`src/rtl/addsub_arbiter.sv`:
```
// addsub_arbiter
//   Round-robin arbiter sharing one signed add/subtract datapath between
//   NUM_REQ requesters. At most one request is granted per cycle. The result
//   lands in a one-entry response register tagged with the requester index.
//   Response backpressure stalls all grants.
//
// Ports
//   clk           rising-edge clock
//   rst_n         asynchronous active-low reset
//   req_valid     per-requester operation valid
//   req_sub       per-requester op select (1 = A-B, 0 = A+B)
//   req_a/req_b   packed operands, requester i at [i*DATA_WIDTH +: DATA_WIDTH]
//   req_ready     one-hot (or zero) acceptance this cycle
//   rsp_valid     response register holds a result
//   rsp_ready     consumer takes the response this cycle
//   rsp_id        index of the requester that issued the operation
//   rsp_result    sum/difference modulo 2^DATA_WIDTH
//   rsp_overflow  signed overflow of the operation
//
// state | meaning
// IDLE  | response register empty
// FULL  | response register holds a result not yet taken
module addsub_arbiter #(
  parameter int DATA_WIDTH = 16,
  parameter int NUM_REQ    = 4,
  localparam int ID_W      = $clog2(NUM_REQ)
) (
  input  logic                          clk,
  input  logic                          rst_n,
  input  logic [NUM_REQ-1:0]            req_valid,
  input  logic [NUM_REQ-1:0]            req_sub,
  input  logic [NUM_REQ*DATA_WIDTH-1:0] req_a,
  input  logic [NUM_REQ*DATA_WIDTH-1:0] req_b,
  output logic [NUM_REQ-1:0]            req_ready,
  output logic                          rsp_valid,
  input  logic                          rsp_ready,
  output logic [ID_W-1:0]               rsp_id,
  output logic [DATA_WIDTH-1:0]         rsp_result,
  output logic                          rsp_overflow
);

  localparam logic [0:0] IDLE = 1'b0;
  localparam logic [0:0] FULL = 1'b1;

  logic [0:0]            state;
  logic [ID_W-1:0]       rr_ptr;
  logic [ID_W-1:0]       win_id;
  logic [ID_W-1:0]       next_ptr;
  logic [NUM_REQ-1:0]    win;
  logic                  found;
  logic                  can_accept;
  logic                  handshake;
  logic                  sub_sel;
  logic                  ovf;
  logic [DATA_WIDTH-1:0] a_sel;
  logic [DATA_WIDTH-1:0] b_sel;
  logic [DATA_WIDTH-1:0] bx;
  logic [DATA_WIDTH-1:0] sum;

  // Scan k = 0..NUM_REQ-1 positions away from rr_ptr; the first valid
  // requester encountered wins.
  always_comb begin
    win    = '0;
    win_id = '0;
    found  = 1'b0;
    for (int k = 0; k < NUM_REQ; k++) begin
      for (int i = 0; i < NUM_REQ; i++) begin
        if (!found && req_valid[i] && (((int'(rr_ptr) + k) % NUM_REQ) == i)) begin
          found  = 1'b1;
          win[i] = 1'b1;
          win_id = ID_W'(i);
        end
      end
    end
  end

  // Operand mux driven by the one-hot win vector only, so operands never
  // reach req_ready or the response outputs combinationally.
  always_comb begin
    a_sel   = '0;
    b_sel   = '0;
    sub_sel = 1'b0;
    for (int i = 0; i < NUM_REQ; i++) begin
      if (win[i]) begin
        a_sel   = req_a[i*DATA_WIDTH +: DATA_WIDTH];
        b_sel   = req_b[i*DATA_WIDTH +: DATA_WIDTH];
        sub_sel = req_sub[i];
      end
    end
  end

  // Subtraction as A + ~B + 1 so that B = -2^(W-1) needs no special case.
  assign bx  = sub_sel ? ~b_sel : b_sel;
  assign sum = a_sel + bx + DATA_WIDTH'(sub_sel);
  assign ovf = (a_sel[DATA_WIDTH-1] & bx[DATA_WIDTH-1] & ~sum[DATA_WIDTH-1]) |
               (~a_sel[DATA_WIDTH-1] & ~bx[DATA_WIDTH-1] & sum[DATA_WIDTH-1]);

  assign can_accept = (state == IDLE) | rsp_ready;
  assign req_ready  = win & {NUM_REQ{can_accept & rst_n}};
  assign handshake  = |(req_valid & req_ready);
  assign next_ptr   = (win_id == ID_W'(NUM_REQ - 1)) ? '0 : win_id + ID_W'(1);
  assign rsp_valid  = (state == FULL);

  always_ff @(posedge clk or negedge rst_n) begin
    if (!rst_n) begin
      state        <= IDLE;
      rr_ptr       <= '0;
      rsp_id       <= '0;
      rsp_result   <= '0;
      rsp_overflow <= 1'b0;
    end else if (handshake) begin
      // Also covers drain-and-accept in the same cycle: stays FULL.
      state        <= FULL;
      rr_ptr       <= next_ptr;
      rsp_id       <= win_id;
      rsp_result   <= sum;
      rsp_overflow <= ovf;
    end else if ((state == FULL) && rsp_ready) begin
      state <= IDLE;
    end
  end

endmodule
```
`config.mk`:
```
export PLATFORM = asap7
export DESIGN_NAME = addsub_arbiter
export DESIGN_NICKNAME = d
export VERILOG_FILES = /design/src/rtl/addsub_arbiter.sv
export SDC_FILE = /design/constraint.sdc
export NUM_CORES = 1
export LEC_CHECK = 0
export BUFFER_PORTS_ARGS = -buffer_cell BUFx4_ASAP7_75t_R
export CAP_MARGIN = 30
export CORE_UTILIZATION = 51
export CORNER = TC
export CTS_CLUSTER_DIAMETER = 50
export CTS_CLUSTER_SIZE = 25
export DETAILED_ROUTE_END_ITERATION = 8
export PLACE_DENSITY = 0.93
export SYNTH_ARGS = -nofsm -noshare
export SYNTH_HDL_FRONTEND = slang
export SYNTH_SLANG_ARGS = --single-unit
```
`constraint.sdc`:
```
# times in ps, capacitances in fF
create_clock -name clk -period 574 [get_ports clk]
set_input_delay 86.1 -clock clk [delete_from_list [all_inputs] [get_ports clk]]
set_output_delay 86.1 -clock clk [all_outputs]
set_load 2 [all_outputs]
```
==> results of run 1 <==
## Yosys cell counts
cell and count:
OA211x2 21, OR2x2 3, TIEHIx1 1, AO221x1 15, XNOR2x2 30, OR3x1 8
AND3x1 25, AND4x1 2, NOR2x1 12, FAx1 1, OR4x1 6, MAJx2 11
XNOR2x1 1, OA33x2 1, OAI21x1 4, BUFx2 23, OA22x2 1, INVx2 1
OA21x2 23, AO222x2 17, AND2x2 22, BUFx12f 1, NAND2x1 11, INVx1 31
AO21x1 38, AOI21x1 7, NOR3x1 3, XOR2x2 14, DFFASRHQNx1 22, AOI22x1 1
AND2x4 1, BUFx6f 4, AOI221x1 8, AO32x1 6, AO22x1 5, OA31x2 3
## stage by stage
step           power [mW]  std cells  util [%]  setup slack, ps
2_1_floorplan       0.795        404         -             21.7
3_3_place_gp        0.898        624      73.2             15.4
3_5_place_dp        0.913        624      73.2             6.96
4_1_cts             0.930        627      73.4             9.34
5_1_grt             0.969        628      73.6             1.12
6_report            0.935        628      73.6             10.8
## worst max-delay path by stage
| stage | to | cells after the start | slack (ps) | from |
|---|---|---|---|---|
| 2_1_floorplan | rsp_result[14] | 18 | 22 | req_valid[2] |
| 3_3_place_gp | rsp_result[13] | 14 | 15 | req_valid[2] |
| 3_5_place_dp | rsp_overflow | 14 | 7 | req_valid[2] |
| 4_1_cts | rsp_overflow | 13 | 9 | rr_ptr[1] |
| 5_1_grt | rsp_result[14] | 14 | 1 | rr_ptr[0] |
| 6_report | rsp_overflow | 13 | 11 | rr_ptr[0] |
## per-layer routing
layer | global-route usage (%) | vias up | part of all wire, %
M7 | 0 | - | 0
M6 | 0 | 0 | 0
M5 | 4.02 | 0 | 7.2
M4 | 5.03 | 98 | 15
M3 | 24.3 | 407 | 47
M2 | 24.6 | 2388 | 31
M1 | - | 1769 | -
## flip-flops by register name, indices dropped and copies added, names as in the netlist
register / cells
rsp_result: 16
rsp_valid: 1
rsp_id: 2
rsp_overflow: 1
rr_ptr: 2
## where the power goes
| group | total [mW] | leakage, nW | internal [mW] | switching, mW |
|---|---|---|---|---|
| sequential | 0.0931 | 4.05 | 0.0829 | 0.0102 |
| combinational | 0.824 | 51.1 | 0.459 | 0.365 |
| clock | 0.0178 | 0.205 | 0.00548 | 0.0124 |
## kinds of logic (layout without fill, tap and decap cells)
| family | Yosys count | count (layout) | share of synthesized area, % |
|---|---|---|---|
| other cells | 1 | 22 | 0.0904 |
| buf+inv | 60 | 214 | 8.14 |
| compound gates | 150 | 150 | 38.5 |
| flops | 22 | 22 | 17.2 |
| fa+ha+maj | 12 | 12 | 3.41 |
| simple gates | 93 | 93 | 17.6 |
| xor+xnor | 45 | 45 | 14.9 |
## repair_timing
item                                    CTS  global route
hold buffers                              0             0
setup buffers                             0             1
resized for setup                         0             0
endpoints found under the setup margin    0             4
## cell type report
cell class	instances	area [sq um]	share of cell area, %
well taps	70	2.04	3.04
flip-flops and latches	22	8.34	12.4
clock buffers	3	0.219	0.325
tie cells	22	0.962	1.43
repair buffers	179	18.2	27.1
inverters	32	1.41	2.10
multi-input cells	300	36.1	53.6
==> reports/summary.txt, run 1 <==
outcome = completed
proportion of layout cells with a drive suffix above 1 = 59.1%
LEAKAGE = 55.3 nW
Die Wd = 11.7 um
most frequent cells in the layout = BUFx4 (162), AO21x1 (38), INVx1 (31)
CTS Buf Count = 3
r2r startpoint = rr_ptr[0]
Post-Syn Instances = 383
remaining routing DRC violations = 0
clk buf depth = 2
Final Max Tran Viols = 0
CP Max Fanout = 17
maximum vdd drop = 5.02 mV
clk sink count = 22
DIE HEIGHT = 11.7 um
Worst Clk Skew = 3.98 ps
Syn Area/Cell = 0.126 sq um
initial drt markers = 166
wl on M2 = 421 um
Skew-Pair Late Insertion Delay = 46 ps
DRT Pass-1 Iters = 5
largest net degree at the start of global routing = 24
commonest non-fill, non-tap cell in the layout = BUFx4
first-pass GRT wire length = 2150 um
class of the most critical setup path = reg2reg
top cells by area, synth = DFFASRHQNx1 (17%), XNOR2x2 (9.9%), AO21x1 (6.9%)
fin crit share = 98.1%
slew margin rel. = 70.1%
Worst Path Buf+Inv = 2
Distinct cells, synth = 36
clk slew on worst S/H paths = 34 ps
dpl hpwl = 1190 um
I/O Buffers = 162
endpoint class of the critical path = flip-flop
WL/cell = 2.18 um
Max Clk Rate = 1780 MHz
# fillers = 455
delay-heaviest family, CP = compound AO/OA/AOI/OAI gates
CP cell instances = INVx2, OA211x2, AND2x4, OR4x1, BUFx3, XNOR2x2, XOR2x2, AND2x2, AND3x1, OA211x2, OA21x2, OA21x2, OA31x2
Yosys reg bits = 22
unrepaired setup endpoints after global routing = no
die area = 138 sq um
CP startpoint kind = flip-flop
ANT cells = 0
Synth-to-Final Area Change = 39.0%
hold slack = 40.1 ps
r2r endpoint = rsp_overflow
placed cell area = 66.9 sq um
area of the core = 91.3 sq um
post-synth top area cell = DFFASRHQNx1
Max stage delay cell, worst path = DFFASRHQNx1
worst-margin pin slew = 95.8 ps
PD cells = 13,900 mW/mm^2
WP data arrival = 594 ps
reg2reg path depth = 13
vias in the first global route = 4,535
endpoints failing hold = 0
vias per cell = 7.42
htree depth = 1
total negative setup slack = 0 ps
r2r setup slk = 11 ps
nets@finish = 700
Setup Viol. Count Final = 0
WL M3 = 644 um
Placer Congestion = 0.605
DRT antenna net count = 0
Hold Crit Class = in2async
Syn. warnings = 1
final WL = 1370 um
vias = 4,662
Worst Path Required = 605 ps
Starting Density = 53.0%
Seq/Total Area, Yosys = 17.2%
CP peak stage delay = 87 ps
Mapped Area = 48.4 sq um
CTS tree = built
top cell type's share of synthesized area = 17.2%
Final Instance Area = 67.2 sq um
grt total ovfl = 0
Tmin final = 563 ps
Max-Cap Viols = 0
Root Buffer = BUFx2
M4 WL = 202 um
num rows = 35
gr usage total = 11.9%
io pins = 163
(Power assumes the default switching activity.)
==> run 2, diff against run 1 <==
- SETUP_SLACK_MARGIN: not set -> 30.0
==> reports/summary.txt, run 2 (synthesis gave the netlist of run 1 again) <==
Tmin final = 533 ps (-30.0 ps)
final core occ = 74.7% (+1.1 points)
die area = 138 sq um (unchanged)
unrepaired setup endpoints after global routing = yes
htree depth = 1 (unchanged)
biggest regs = rsp_result x16, rr_ptr x2, rsp_id x2
commonest non-fill, non-tap cell in the layout = BUFx4
PD cells = 14,000 mW/mm^2 (+0.32%)
clk sink count = 22 (unchanged)
Placer Congestion = 0.598 (-1.2%)
WL/cell = 2.21 um (+1.4%)
dpl hpwl = 1220 um (+3.0%)
Sw Share = 41.3% (-0.20 points)
hold bufs inserted after CTS = 0 (unchanged)
grt total ovfl = 0 (unchanged)
Net Switching = 393 uW (+1.3%)
maximum vdd drop = 5.22 mV (+3.9%)
first-pass GRT wire length = 2160 um (+0.56%)
Worst Path Required = 606 ps (about the same)
Skew-Pair Late Insertion Delay = 49 ps (+2 ps)
LEAKAGE = 56.5 nW (+2.2%)
clock power share = 2.1% (+0.2 points)
vias per cell = 7.47 (+0.61%)
CTS tree = built
DIE HEIGHT = 11.7 um (unchanged)
Max Clk Rate = 1880 MHz (+5.6%)
gr usage total = 12.0% (+0.12 points)
Starting Density = 53.0% (unchanged)
Max-Cap Viols = 0 (unchanged)
Setup Viol. Count Final = 0 (unchanged)
WL M3 = 678 um (+5.3%)
CP Max Fanout = 5 (-12)
io pins = 163 (unchanged)
Comb pwr share = 88.1% (about the same)
Top reg by flops = rsp_result
post-route setup slack = 40.8 ps (+30.0 ps)
num rows = 35 (unchanged)
clk buf depth = 2 (unchanged)
FF+latch area = 8.34 sq um (unchanged)
# fillers = 457 (+0.44%)
largest net degree at the start of global routing = 24 (unchanged)
WP data arrival = 565 ps (-29 ps)
Hold Crit Class = in2async
Synth-to-Final Area Change = 41.0%
DRT Pass-1 Iters = 4 (-1)
class of the most critical setup path = reg2reg
Final Instance Area = 68.2 sq um (+1.4%)
outcome = completed
remaining routing DRC violations = 0 (unchanged)
Int Power = 559 uW (+2.1%)
final WL = 1410 um (+3.0%)
Final Power = 952 uW (+1.8%)
Die Wd = 11.7 um (unchanged)
clk slew on worst S/H paths = 39 ps (+5 ps)
CTS Buf Count = 3 (unchanged)
Final Max Tran Viols = 0 (unchanged)
fin crit share = 92.9% (-5.2 points)
ANT cells = 0 (unchanged)
vias in the first global route = 4,608 (+1.6%)
pre-CTS WS = 10.0 ps (+3.04 ps)
proportion of layout cells with a drive suffix above 1 = 60.0% (+0.90 points)
vias = 4,765 (+2.2%)
endpoint class of the critical path = flip-flop
DRT antenna net count = 0 (unchanged)
I/O Buffers = 162 (unchanged)
total negative setup slack = 0 ps (unchanged)
area of the multi-input gates = 36.3 sq um (+0.61%)
nets@finish = 709 (+1.3%)
M4 WL = 229 um (+13%)
placed cell area = 66.8 sq um (about the same)
Root Buffer = BUFx2
CP startpoint kind = flip-flop
worst-margin pin slew = 77.3 ps (-18.5 ps)
wl on M2 = 410 um (-2.6%)
Largest register FFs = 16 (unchanged)
initial drt markers = 106 (-36%)
area of the core = 91.3 sq um (unchanged)
endpoints failing hold = 0 (unchanged)
sequential power share = 9.8% (-0.2 points)
Worst Clk Skew = 5.60 ps (+1.61 ps)
slew margin rel. = 75.8% (+5.8 points)
most frequent cells in the layout = BUFx4 (162), AO21x1 (38), INVx1 (31)
==> run 2: cell types whose count changed in the layout (fill, tap and decap cells not counted), sizes merged <==
cell and delta:
INV +1, OA21 +1, BUF +8
==> run 2: stage by stage <==
step	std cells	hold slack, ps
after CTS	633	37.5
after global placement	624	58.7
after floorplan	404	56.1
after global routing	638	34.9
after detailed placement	624	59.9
final	638	35.6
==> run 2: layout make-up <==
| class | count | share of cell area (%) |
|---|---|---|
| Tap cell | 70 | 2.99 |
| Clock inverter | 1 | 0.107 |
| Sequential cell | 22 | 12.2 |
| Clock buffer | 3 | 0.321 |
| Inverter | 32 | 2.07 |
| Tie cell | 22 | 1.41 |
| Timing Repair Buffer | 187 | 27.7 |
| Multi-Input combinational cell | 301 | 53.2 |
==> run 2: routing by layer <==
| layer | part of all wire, % | track usage [%] |
|---|---|---|
| M6 | 0 | 0 |
| M2 | 29 | 23.5 |
| M3 | 48 | 25.5 |
| M4 | 16 | 5.55 |
| M5 | 6.4 | 3.84 |
| M7 | 0 | 0 |
==> run 2: power by group through the flow <==
| stage | combinational, mW | clock [mW] | sequential [mW] |
|---|---|---|---|
| 3_5_place_dp | 0.815 | 0 | 0.0982 |
| 4_1_cts | 0.826 | 0.0201 | 0.0928 |
| 3_3_place_gp | 0.801 | 0 | 0.0976 |
| 5_1_grt | 0.870 | 0.0213 | 0.0939 |
| 2_1_floorplan | 0.702 | 0 | 0.0933 |
| 6_report | 0.839 | 0.0200 | 0.0929 |
==> run 2: repair_timing <==
action / in CTS / in global routing
setup buffers: 5 / 4
cloned: 0 / 1
pin swaps: 1 / 3
endpoints found under the setup margin: 6 / 5
resized for setup: 0 / 4
==> run 2: critical path, cell delays in order, from the launching register on <==
cell and delay, ps:
DFFASRHQNx1 88, INVx2 19, AO21x1 30, AO32x1 43
AO222x2 49, AO221x1 42, AND2x2 28, FAx1 27
MAJx2 34, AO221x1 30, NAND2x1 14, AO21x1 30
AO21x1 26, XOR2x2 33, OA21x2 20
==> run 2: path summary, 6_finish.rpt <==
kind | from | to | slack [ps] | depth (start not counted)
setup reg to reg | rr_ptr[0] | rsp_result[14] | 41 | 14
hold / removal | rst_n | rsp_result[4] | 36 | 1
hold reg to reg | rsp_result[1] | rsp_result[1] | 57 | 1
min in group clk | rsp_ready | rsp_valid | 48 | 2
setup / recovery | rr_ptr[0] | rsp_result[14] | 41 | 14
max in group asynchronous | rst_n | rsp_result[15] | 512 | 1
==> run 3, diff against run 2 <==
- CORE_UTILIZATION: 51 -> 45
- PLACE_DENSITY: 0.93 -> 0.85
- TNS_END_PERCENT: not set -> 100
==> reports/summary.txt, run 3 (synthesis gave the netlist of run 1 again) <==
LEAKAGE = 55.9 nW (-1.1%)
delay-heaviest family, CP = compound AO/OA/AOI/OAI gates
Skew-Pair Late Insertion Delay = 48 ps (about the same)
remaining routing DRC violations = 0 (unchanged)
WP depth = 13 (-1)
DIE HEIGHT = 12.4 um (+5.4%)
Int Power = 555 uW (-0.60%)
Starting Density = 45.7% (-7.2 points)
Sw Share = 41.1% (-0.22 points)
io pins = 163 (unchanged)
r2r setup slk = 41 ps (about the same)
clk slew on worst S/H paths = 38 ps (about the same)
biggest regs = rsp_result x16, rr_ptr x2, rsp_id x2
final WL = 1300 um (-7.4%)
I/O Buffers = 162 (unchanged)
vias = 4,530 (-4.9%)
proportion of layout cells with a drive suffix above 1 = 59.5% (-0.50 points)
CP startpoint kind = flip-flop
total negative setup slack = 0 ps (unchanged)
Setup Viol. Count Final = 0 (unchanged)
die area = 153 sq um (+11%)
first-pass GRT wire length = 2030 um (-6.1%)
Worst Path Buf+Inv = 1 (unchanged)
clk buf depth = 2 (unchanged)
hold bufs inserted after CTS = 0 (unchanged)
htree depth = 1 (unchanged)
endpoints failing hold = 0 (unchanged)
unrepaired setup endpoints after global routing = yes
grt total ovfl = 0 (unchanged)
WL/cell = 2.05 um (-7.2%)
DRT Pass-1 Iters = 4 (unchanged)
DRT antenna net count = 0 (unchanged)
Synth-to-Final Area Change = 40.1%
vias per cell = 7.11 (-4.8%)
wl on M2 = 420 um (+2.4%)
ANT cells = 0 (unchanged)
crit path to = rsp_result[13]
commonest non-fill, non-tap cell in the layout = BUFx4
worst-margin pin slew = 75.4 ps (-1.87 ps)
Final Power = 942 uW (-0.96%)
Placer Congestion = 0.586 (-1.9%)
Comb pwr share = 88.0% (about the same)
PD cells = 13,900 mW/mm^2 (-0.39%)
num rows = 38 (+8.6%)
Worst Path Required = 620 ps (+14 ps)
placed cell area = 66.9 sq um (+0.13%)
CP peak stage delay = 86 ps (about the same)
class of the most critical setup path = reg2reg
M4 WL = 182 um (-21%)
area of the core = 106 sq um (+16%)
Tmin final = 533 ps (-0.00420 ps)
sequential power share = 9.8% (about the same)
fin crit share = 92.9% (about the same)
maximum vdd drop = 4.94 mV (-5.4%)
most frequent cells in the layout = BUFx4 (162), AO21x1 (38), INVx1 (31)
Top reg by flops = rsp_result
r2r endpoint = rsp_result[13]
Largest register FFs = 16 (unchanged)
Die Wd = 12.4 um (+5.4%)
CP cell instances = OA22x2, NOR2x1, OA21x2, BUFx6f, AO222x2, AO21x1, XOR2x2, AND2x2, AND3x1, OR4x1, OR2x2, OA211x2, OA21x2
outcome = completed
CP Max Fanout = 19 (+14)
reg2reg path depth = 13 (-1)
WL M3 = 591 um (-13%)
Final Max Tran Viols = 0 (unchanged)
Root Buffer = BUFx2
largest net degree at the start of global routing = 29 (+21%)
clock power share = 2.1% (about the same)
endpoint class of the critical path = flip-flop
initial drt markers = 142 (+34%)
nets@finish = 702 (-0.99%)
gr usage total = 9.99% (-2.0 points)
Worst Clk Skew = 4.40 ps (-1.20 ps)
most frequent CP cell = OA21x2
dpl hpwl = 1110 um (-9.1%)
Final Instance Area = 67.8 sq um (-0.58%)
slew margin rel. = 76.4% (+0.59 points)
Max-Cap Viols = 0 (unchanged)
CTS Buf Count = 3 (unchanged)
Hold Crit Class = in2async
Max stage delay cell, worst path = DFFASRHQNx1
Net Switching = 387 uW (-1.5%)
clk sink count = 22 (unchanged)
Max Clk Rate = 1880 MHz (about the same)
CTS tree = built
Critical Path Source = rr_ptr[0]
vias in the first global route = 4,528 (-1.7%)
WP data arrival = 580 ps (+14 ps)
r2r startpoint = rr_ptr[0]
-- run 3: how the worst min path moves through the flow --
| stage | endpoint | cells past startpoint | slack (ps) |
|---|---|---|---|
| 4_1_cts | rsp_result[0] | 1 | 38 |
| 5_1_grt | rsp_result[1] | 1 | 35 |
| 6_report | rsp_result[0] | 1 | 38 |
| 2_1_floorplan | rsp_result[1] | 1 | 56 |
| 3_5_place_dp | rsp_result[1] | 1 | 59 |
| 3_3_place_gp | rsp_result[1] | 1 | 58 |
-- run 3: per-layer routing --
layer / share of wire [%] / GRT usage (%)
M6: 0 / 0
M3: 45 / 19.9
M2: 32 / 20.6
M7: 0 / 0
M4: 14 / 4.13
M5: 8.4 / 4.41
-- run 3: per-stage QoR --
step	std cells	utilization (%)	hold WS (ps)	worst slack, ps
final	637	64.1	37.8	40.8
after global routing	637	64.1	34.9	29.1
after CTS	634	63.8	37.5	40.4
after detailed placement	627	63.2	58.5	8.45
after global placement	627	63.2	58.1	14.1
after floorplan	404	-	56.1	24.5
-- run 3: what timing repair did --
action | CTS | global route
setup buffers | 3 | 2
resized for setup | 0 | 2
gates cloned | 0 | 1
pin swaps | 0 | 1
endpoints found under the setup margin | 5 | 5
-- run 3: layout make-up --
cell class | instances | area, sq um
tap | 76 | 2.22
clock buffer | 3 | 0.219
sequential | 22 | 8.34
fill | 590 | 38.0
clock inverter | 1 | 0.0729
multi-input combinational | 300 | 36.1
tie | 22 | 0.962
inverter | 32 | 1.41
timing repair buffer | 181 | 18.5
-- run 3: power by group through the flow --
stage                     clock, mW  sequential [mW]  combinational, mW
after floorplan                   0           0.0933              0.702
after global placement            0           0.0977              0.803
after detailed placement          0           0.0979              0.813
after CTS                    0.0203           0.0928              0.823
after global routing         0.0217           0.0937              0.863
final                        0.0201           0.0926              0.830
